--- src/rtl/lif_pkg.sv ---
// Shared constants, typedefs and saturating arithmetic helpers for the LIF network.
package lif_pkg;

  localparam int DEF_W          = 8;
  localparam int DEF_WEIGHT_W   = 4;
  localparam int DEF_THRESHOLD  = 128;
  localparam int DEF_LEAK_SHIFT = 2;

  typedef logic [DEF_W-1:0]               membrane_t;
  typedef logic signed [DEF_WEIGHT_W-1:0] weight_t;

  function automatic logic [31:0] sat_add(input logic [31:0] a, input logic [31:0] b,
                                          input logic [31:0] maxVal);
    logic [32:0] s;
    s = {1'b0, a} + {1'b0, b};
    return (s > {1'b0, maxVal}) ? maxVal : s[31:0];
  endfunction

  function automatic logic [31:0] clamp_u(input int s, input int maxVal);
    if (s < 0)           return 32'd0;
    else if (s > maxVal) return maxVal;
    else                 return s;
  endfunction

endpackage

--- src/rtl/lif_neuron_p.sv ---
// Single leaky integrate-and-fire neuron with saturating input and reset-to-zero on spike.
// Optional refractory counter enabled by LIF_NETWORK_REFRACTORY_EN.
module lif_neuron_p
  import lif_pkg::*;
#(
  parameter int W              = DEF_W,
  parameter int THRESHOLD      = DEF_THRESHOLD,
  parameter int LEAK_SHIFT     = DEF_LEAK_SHIFT,
  parameter int REFRACT_CYCLES = 2
) (
  input  logic         clk,
  input  logic         rst,
  input  logic         ena,
  input  logic [W-1:0] current_i,
  output logic         spike_o,
  output logic [W-1:0] state_o
);

  localparam logic [31:0] MaxV = 32'((64'd1 << W) - 64'd1);

  logic [W-1:0] state_q, state_d, leaked;
  logic         spike_q, spike_d;
  logic [31:0]  vWide;
  logic         unused_vHi;

  always_comb begin
    leaked  = state_q - (state_q >> LEAK_SHIFT);
    vWide   = sat_add(32'(leaked), 32'(current_i), MaxV);
    spike_d = (vWide >= 32'(THRESHOLD));
    state_d = spike_d ? '0 : vWide[W-1:0];
  end

  assign unused_vHi = |vWide[31:W];

`ifdef LIF_NETWORK_REFRACTORY_EN
  localparam int CW = (REFRACT_CYCLES > 0) ? $clog2(REFRACT_CYCLES + 1) : 1;
  logic [CW-1:0] refrCnt_q;

  // A nonzero counter clamps the neuron silent and drains once per enabled edge.
  always_ff @(posedge clk) begin
    if (rst) begin
      state_q   <= '0;
      spike_q   <= 1'b0;
      refrCnt_q <= '0;
    end else if (ena) begin
      if (refrCnt_q != '0) begin
        state_q   <= '0;
        spike_q   <= 1'b0;
        refrCnt_q <= refrCnt_q - 1'b1;
      end else begin
        state_q   <= state_d;
        spike_q   <= spike_d;
        refrCnt_q <= spike_d ? CW'(REFRACT_CYCLES) : '0;
      end
    end
  end
`else
  logic unused_refract;
  assign unused_refract = ^32'(REFRACT_CYCLES);

  always_ff @(posedge clk) begin
    if (rst) begin
      state_q <= '0;
      spike_q <= 1'b0;
    end else if (ena) begin
      state_q <= state_d;
      spike_q <= spike_d;
    end
  end
`endif

  assign spike_o = spike_q;
  assign state_o = state_q;

endmodule

--- src/rtl/lif_network_p.sv ---
// N_IN-input LIF network: input neurons -> weighted clamped sum -> output neuron (3-stage pipeline).
// Refractory behaviour of all neurons selected by LIF_NETWORK_REFRACTORY_EN.
module lif_network_p
  import lif_pkg::*;
#(
  parameter int N_IN           = 8,
  parameter int W              = DEF_W,
  parameter int WEIGHT_W       = DEF_WEIGHT_W,
  parameter int THRESHOLD      = DEF_THRESHOLD,
  parameter int LEAK_SHIFT     = DEF_LEAK_SHIFT,
  parameter int REFRACT_CYCLES = 2
) (
  input  logic                       clk,
  input  logic                       rst,
  input  logic                       ena,
  input  logic [N_IN*W-1:0]          current,
  input  logic                       w_wr_en,
  input  logic [$clog2(N_IN)-1:0]    w_wr_addr,
  input  logic signed [WEIGHT_W-1:0] w_wr_data,
  output logic [N_IN-1:0]            l1_spikes,
  output logic [W-1:0]               sum_out,
  output logic                       spike_out,
  output logic [W-1:0]               state_out
);

  localparam int SW   = $clog2(N_IN) + WEIGHT_W + 1;
  localparam int MaxV = (1 << W) - 1;

  logic signed [WEIGHT_W-1:0] weight_q [N_IN];
  logic signed [SW-1:0]       sumS;
  logic [31:0]                sumClamp;
  logic [W-1:0]               sum_q, sum_d;
  logic [W-1:0]               unused_l1State [N_IN];
  logic                       unused_sumHi;

  for (genvar i = 0; i < N_IN; i++) begin : g_in
    lif_neuron_p #(
      .W(W), .THRESHOLD(THRESHOLD), .LEAK_SHIFT(LEAK_SHIFT), .REFRACT_CYCLES(REFRACT_CYCLES)
    ) u_neuron (
      .clk(clk), .rst(rst), .ena(ena),
      .current_i(current[i*W +: W]),
      .spike_o(l1_spikes[i]),
      .state_o(unused_l1State[i])
    );
  end

  // Weight writes ignore ena; reset restores the unit-weight network and drops any coincident write.
  always_ff @(posedge clk) begin
    if (rst) begin
      for (int i = 0; i < N_IN; i++) weight_q[i] <= WEIGHT_W'(1);
    end else if (w_wr_en && (32'(w_wr_addr) < 32'(N_IN))) begin
      weight_q[w_wr_addr] <= w_wr_data;
    end
  end

  always_comb begin
    sumS = '0;
    for (int i = 0; i < N_IN; i++) begin
      if (l1_spikes[i]) sumS = sumS + {{(SW-WEIGHT_W){weight_q[i][WEIGHT_W-1]}}, weight_q[i]};
    end
    sumClamp = clamp_u(int'(sumS), MaxV);
    sum_d    = sumClamp[W-1:0];
  end

  assign unused_sumHi = |sumClamp[31:W];

  always_ff @(posedge clk) begin
    if (rst)      sum_q <= '0;
    else if (ena) sum_q <= sum_d;
  end

  lif_neuron_p #(
    .W(W), .THRESHOLD(THRESHOLD), .LEAK_SHIFT(LEAK_SHIFT), .REFRACT_CYCLES(REFRACT_CYCLES)
  ) u_out (
    .clk(clk), .rst(rst), .ena(ena),
    .current_i(sum_q),
    .spike_o(spike_out),
    .state_o(state_out)
  );

  assign sum_out = sum_q;

endmodule

--- config.mk ---
export PLATFORM = asap7
export DESIGN_NAME = lif_network_p
export DESIGN_NICKNAME = d
export VERILOG_FILES = /design/src/rtl/lif_pkg.sv /design/src/rtl/lif_neuron_p.sv /design/src/rtl/lif_network_p.sv
export SDC_FILE = /design/constraint.sdc
export NUM_CORES = 1
export LEC_CHECK = 0
export ABC_AREA = 0
export BUFFER_PORTS_ARGS = -buffer_cell BUFx2_ASAP7_75t_R
export CAP_MARGIN = 20
export CORE_ASPECT_RATIO = 1.5
export CORE_MARGIN = 0.75
export CORE_UTILIZATION = 50
export CORNER = BC
export CTS_BUF_LIST = BUFx8_ASAP7_75t_R
export CTS_CLUSTER_SIZE = 12
export DETAILED_ROUTE_END_ITERATION = 12
export PLACE_DENSITY = 0.68
export SYNTH_ARGS = -nofsm -noshare
export SYNTH_HDL_FRONTEND = slang
export SYNTH_HIERARCHICAL = 1
export SYNTH_MINIMUM_KEEP_SIZE = 0
export SYNTH_SLANG_ARGS = --single-unit
export TNS_END_PERCENT = 1
--- constraint.sdc ---
# times in ps, capacitances in fF
create_clock -name clk -period 940 [get_ports clk]
set_input_delay 188 -clock clk [delete_from_list [all_inputs] [get_ports clk]]
set_output_delay 188 -clock clk [all_outputs]
set_load 2 [all_outputs]
==> results.md, run 1 <==
* RSZ-0062 raised after global routing: false
* Ports at 100
* Via density at roughly 7.4
* Clock tree sinks at 110
* Hold_sp: u_out/spike_o
* Power per cell area at 9370 nW/µm²
* Post-synthesis cell area at 175 µm²
* Final Hold Vio Count at 0
* Min Tclk post-route at slightly above 800 ps
* Fraction of layout cells with a size suffix above 1 at 0.340
* First-pass GRT wire length at 5410 µm
* Detailed Route Iter0 Violations at 199
* # diodes at 0
* H-tree Lvls at 3
* TritonCTS clock tree: built
* Hold EP: u_out/spike_o
* Number of fill cells at around 1,900
* Final max-slew violation count at 0
* Total GRT Usage at 0.0972
* Required @ worst endpoint at 982 ps
* Critical path class: reg2reg
* Total power at 1.71 mW
* Die Height at 24.4 µm
* Wire length on M2 at 1140 µm
* Max transition margin at 0.491
* Post-CTS Setup Repair Bufs at 0
* Reg2reg setup slack at roughly 120 ps
* CP max-delay cell: FAx1
* Final worst path period share at 0.868
* Post-CTS Hold Buffers at 0
* FMAX at ~1200 MHz
* Total grt overflow at 0
* R2R depth at 34
* Finished Layout Cells at about 1,700
* Startpoint Class: register
* Core Region at 347 µm²
* Vias after detailed routing at 12,600
* Root Buffer: BUFx8
* Number of I/O port buffers at 96
* Full die area at about 410 µm²
* Setup-failing EPs final at 0
* CP Data Arrival Time at 858 ps
* Leakage power at 123 nW
* Worst-Skew Late Latency at 45 ps
* Peak supply drop at 2820 µV
* # rows at 84
* Setup Total Neg Slack at 0 ps
* Post-Route WL at about 3300 µm
* CP endpoint kind: register
* Clock buffer depth at 2
* Max stage delay on crit path at 43 ps
* DRC Markers at 0
* Num CTS Buffers at 9
* Mean post-synth cell area at around 0.12 µm²
* Final Wtd Congestion at 0.558
* Hold Path Depth at 3
* Clock slew at reported path FFs at 17 ps
* Cell count after synthesis at about 1,500
* Worst min path class: reg2reg
* Die X at 16.8 µm
* Hpwl dp at between 2000 and 3000 µm
* CP most frequent cell: FAx1
* RR Startpoint: g_in[0].u_neuron/spike_o
* Maxcap violations at 0
* Detailed Routing Iterations Pass 1 at 4
* Skew final at between 3 and 4 ps
* Vias in the first global route at around 12,000
* M3 routed WL at 1890 µm
* Post-route ant nets at 0
* WL M4 at 172 µm
* Run status: completed
* Pin count of the biggest net entering global routing at 39
* Post-CTS resize count at 0
* Worst-path maximum fanout at 8
* Initial core utilization at 0.506
* # nets final at between 1,500 and 2,000
* Syn-to-layout area delta at 4.15%
* Placed instance count at 1,675
* Routed wire per std cell at 1.92 µm
* Slew @ Worst Pin at 163 ps
* End of the worst register-to-register path: sum_out[4]
* Ys Warns at 41
[layout make-up]
class                   count  area (µm²)  share of cell area
clock buffers               9        1.57             0.00862
clock inverters             7        1.39             0.00758
inverters                 243        11.8              0.0647
multi-input cells        1050         124               0.676
flip-flops and latches    110        32.1               0.176
well taps                 168        4.90              0.0268
tie cells                   7       0.306             0.00168
repair buffers             97        7.09              0.0388
[state kept, by name, indices dropped and copies added (netlist names)]
name / flops
weight_q: 32
g_in.u_neuron/spike_o: 8
sum_out: 6
u_out/spike_o: 1
g_in.u_neuron/state_o: 56
u_out/state_o: 7
[where the power goes]
part	internal, mW	switching [mW]	total, mW
sequential	0.246	0.102	0.348
clock	0.0506	0.0724	0.123
combinational	0.641	0.599	1.24
total	0.937	0.774	1.71
[per-stage QoR]
stage                     hold slack (ps)   util  instance area, µm²  worst slack (ps)
after floorplan                      49.1      -                 175               167
after global placement               46.9  0.519                 180               136
after detailed placement             47.3  0.519                 180               119
after CTS                            47.7  0.527                 183               123
after global routing                 50.9  0.527                 183              84.0
final                                47.6  0.527                 183               124
[critical path, delay by kind of cell (launching register included)]
| family | cells | cell delay (ps) |
|---|---|---|
| buffers and inverters | 7 | 115 |
| DFF | 1 | 36 |
| adders and majority gates | 11 | 319 |
| AOI/OAI and AO/OA | 7 | 153 |
| and+or+nand+nor | 9 | 187 |
[metal layers]
metal / vias to the layer above / part of all wire / track usage
M3: 471 / 0.58 / 0.237
M5: 0 / 0.017 / 0.0175
M1: 5009 / - / -
M2: 7033 / 0.35 / 0.192
M6: 0 / 0 / 0
M4: 64 / 0.053 / 0.0153
M7: - / 0 / 0
[placed cells by master (no fill, tap or decap), types with 36 or more instances in the layout]
master    count
AO32x1       68
AND3x1       72
AND2x2       49
XNOR2x2      68
OA211x2      37
OR3x1        39
BUFx2        96
FAx1         74
OA21x2       74
NOR2x1       36
NAND2x1     102
OAI21x1      53
INVx1       206
AO21x1      116
DFFHQNx1    110
OR2x2        49
[how the worst max path moves through the flow]
stage                              from         end  slack (ps)  depth (start not counted)
3_5_place_dp   g_in[0].u_neuron/spike_o  sum_out[1]         119                         34
3_3_place_gp   g_in[0].u_neuron/spike_o  sum_out[2]         136                         34
2_1_floorplan  g_in[0].u_neuron/spike_o  sum_out[5]         167                         34
4_1_cts        g_in[0].u_neuron/spike_o  sum_out[4]         123                         34
6_report       g_in[0].u_neuron/spike_o  sum_out[4]         124                         34
5_1_grt        g_in[0].u_neuron/spike_o  sum_out[4]          84                         34
No activity file was read; power rests on OpenSTA's default activity.
==> run 2: changes to the inputs <==
--- a/config.mk
+++ b/config.mk
@@ -5,7 +5,7 @@
 export SDC_FILE = /design/constraint.sdc
 export NUM_CORES = 1
 export LEC_CHECK = 0
-export ABC_AREA = 0
+export ABC_AREA = 1
 export BUFFER_PORTS_ARGS = -buffer_cell BUFx2_ASAP7_75t_R
 export CAP_MARGIN = 20
 export CORE_ASPECT_RATIO = 1.5
==> run 2 against run 1 <==
Effect of this change:
- final cell count up 19%
- via count up 1.7%
- utilization shrank 0.66 points
- worst setup slack got worse by 16 ps
- hold slack lost 12 ps
- critical path depth is 3 higher
- die area increased by 17%
- routed wire length is 4.3% higher
- critical path type unchanged
==> results.md, run 2 <==
* DRC Markers at 0 (unchanged)
* Run status: completed (unchanged)
* Worst-Skew Late Latency at 45 ps (about the same)
* Clock tree sinks at 110 (unchanged)
* Pin count of the biggest net entering global routing at 59 (was 39)
* Routed wire per std cell at 1.68 µm (was 1.92 µm)
* Critical path class: reg2reg (unchanged)
* CP Data Arrival Time at 863 ps (was 858 ps)
* Post-CTS Hold Buffers at 0 (unchanged)
* Largest delay share family, worst path: adder cells (unchanged)
* WP buf/inv at 9 (was 7)
* Clock buffer depth at 2 (unchanged)
* H-tree Lvls at 3 (unchanged)
* # rows at 92 (was 84)
* Vias after detailed routing at 12,800 (was 12,600)
* Post-Route WL at 3390 µm (was 3250 µm)
* CP most frequent cell: FAx1 (unchanged)
* Total grt overflow at 0 (unchanged)
* Hold Path Depth at 1 (was 3)
* Maxcap violations at 0 (unchanged)
* Slew @ Worst Pin at 186 ps (was 163 ps)
* Final Wtd Congestion at 0.565 (was 0.558)
* Post-CTS resize count at 0 (unchanged)
* Max transition margin at 0.419 (was 0.491)
* Required @ worst endpoint at 971 ps (was 982 ps)
* Worst hold slack at 35.9 ps (was 47.6 ps)
* RSZ-0062 raised after global routing: false (unchanged)
* Setup Total Neg Slack at 0 ps (unchanged)
* Ys Warns at 41 (unchanged)
* Num CTS Buffers at 9 (unchanged)
* Via density at 6.35 (was 7.44)
* FMAX at 1200 MHz (was 1230 MHz)
* Number of fill cells at 2,307 (was 1,906)
* Levels on crit path at 37 (was 34)
* Worst min path class: reg2reg (unchanged)
* Syn-to-layout area delta at 3.58% (was 4.15%)
* Detailed Routing Iterations Pass 1 at 3 (was 4)
* Clock slew at reported path FFs at 18 ps (was 17 ps)
* Cell count after synthesis at 1,768 (was 1,485)
* Number of I/O port buffers at 96 (unchanged)
* Setup-failing EPs final at 0 (unchanged)
* Final Hold Vio Count at 0 (unchanged)
* Commonest non-fill, non-tap cell in the layout: INVx1 (unchanged)
* Worst-path maximum fanout at 8 (unchanged)
* Worst setup margin at 108 ps (was 124 ps)
* Post-route ant nets at 0 (unchanged)
* Ports at 100 (unchanged)
* Final max-slew violation count at 0 (unchanged)
* # diodes at 0 (unchanged)
* Skew final at 3.88 ps (was 3.46 ps)
* R2R depth at 37 (was 34)
* Total GRT Usage at 0.0915 (was 0.0972)
* Post-CTS Setup Repair Bufs at 0 (unchanged)
* Final worst path period share at 0.885 (was 0.868)
* Detailed Route Iter0 Violations at 176 (was 199)
* Min Tclk post-route at 832 ps (was 816 ps)
* Startpoint Class: register (unchanged)
* Mean post-synth cell area at 0.117 µm² (was 0.118 µm²)
* Root Buffer: BUFx8 (unchanged)
* First-pass GRT wire length at 5880 µm (was 5410 µm)
* Core Region at 413 µm² (was 347 µm²)
* # nets final at 1,975 (was 1,667)
* Max FFs per register at 56 (unchanged)
* Most frequent cells in the layout: 319 x INVx1, 223 x AOI21x1, 145 x NAND2x1 (was 206 x INVx1, 116 x AO21x1, 110 x DFFHQNx1)
* Vias in the first global route at 13,500 (was 12,200)
* Full die area at 480 µm² (was 410 µm²)
* Max stage delay on crit path at 51 ps (was 43 ps)
* Initial core utilization at 0.503 (was 0.506)
* Die X at 18.1 µm (was 16.8 µm)
* CP endpoint kind: register (unchanged)
* Fraction of layout cells with a size suffix above 1 at 0.279 (was 0.340)
* Setup WS pre-CTS at 107 ps (was 119 ps)
* Die Height at 26.5 µm (was 24.4 µm)
* Post-synthesis cell area at 208 µm² (was 175 µm²)
* TritonCTS clock tree: built (unchanged)
* CP max-delay cell: FAx1 (unchanged)
* Hpwl dp at 2960 µm (was 2610 µm)
## run 2: cell type report
| type | instances | area [µm²] | share of cell area |
|---|---|---|---|
| clock buffer | 10 | 1.75 | 0.00814 |
| clock inverter | 6 | 1.05 | 0.00488 |
| inverter | 414 | 21.8 | 0.102 |
| multi-input combinational | 1186 | 145 | 0.676 |
| sequential | 110 | 32.1 | 0.149 |
| tap | 184 | 5.37 | 0.0249 |
| tie | 7 | 0.306 | 0.00142 |
| timing repair buffer | 98 | 7.26 | 0.0338 |
## run 2: worst paths after layout
kind	start	slack, ps	to
min reg2reg	weight_q[0][0]	36	weight_q[0][0]
max reg2reg	g_in[0].u_neuron/spike_o	108	sum_out[1]
max	g_in[0].u_neuron/spike_o	108	sum_out[1]
min	weight_q[0][0]	36	weight_q[0][0]
## run 2: through the flow
stage,cells,area [µm²],util
final,2015,215,0.521
after floorplan,1765,207,-
after CTS,2015,215,0.521
after detailed placement,1999,212,0.514
after global placement,1999,212,0.514
after global routing,2015,215,0.521
## run 2: metal layers
layer  wire length (µm)  part of all wire  up-vias  global-route usage
M7                    0                 0        -                   0
M6                    0                 0        0                   0
M5                   75             0.022        0              0.0201
M4                  158             0.047       64              0.0126
M3                 2030              0.60      310               0.225
M2                 1130              0.33     7030               0.178
M1                    -                 -     5382                   -
Power of run 2 is left out: the tool's default activity adds up to more than one toggle a clock period on the data nets, which glitch-free logic cannot reach.
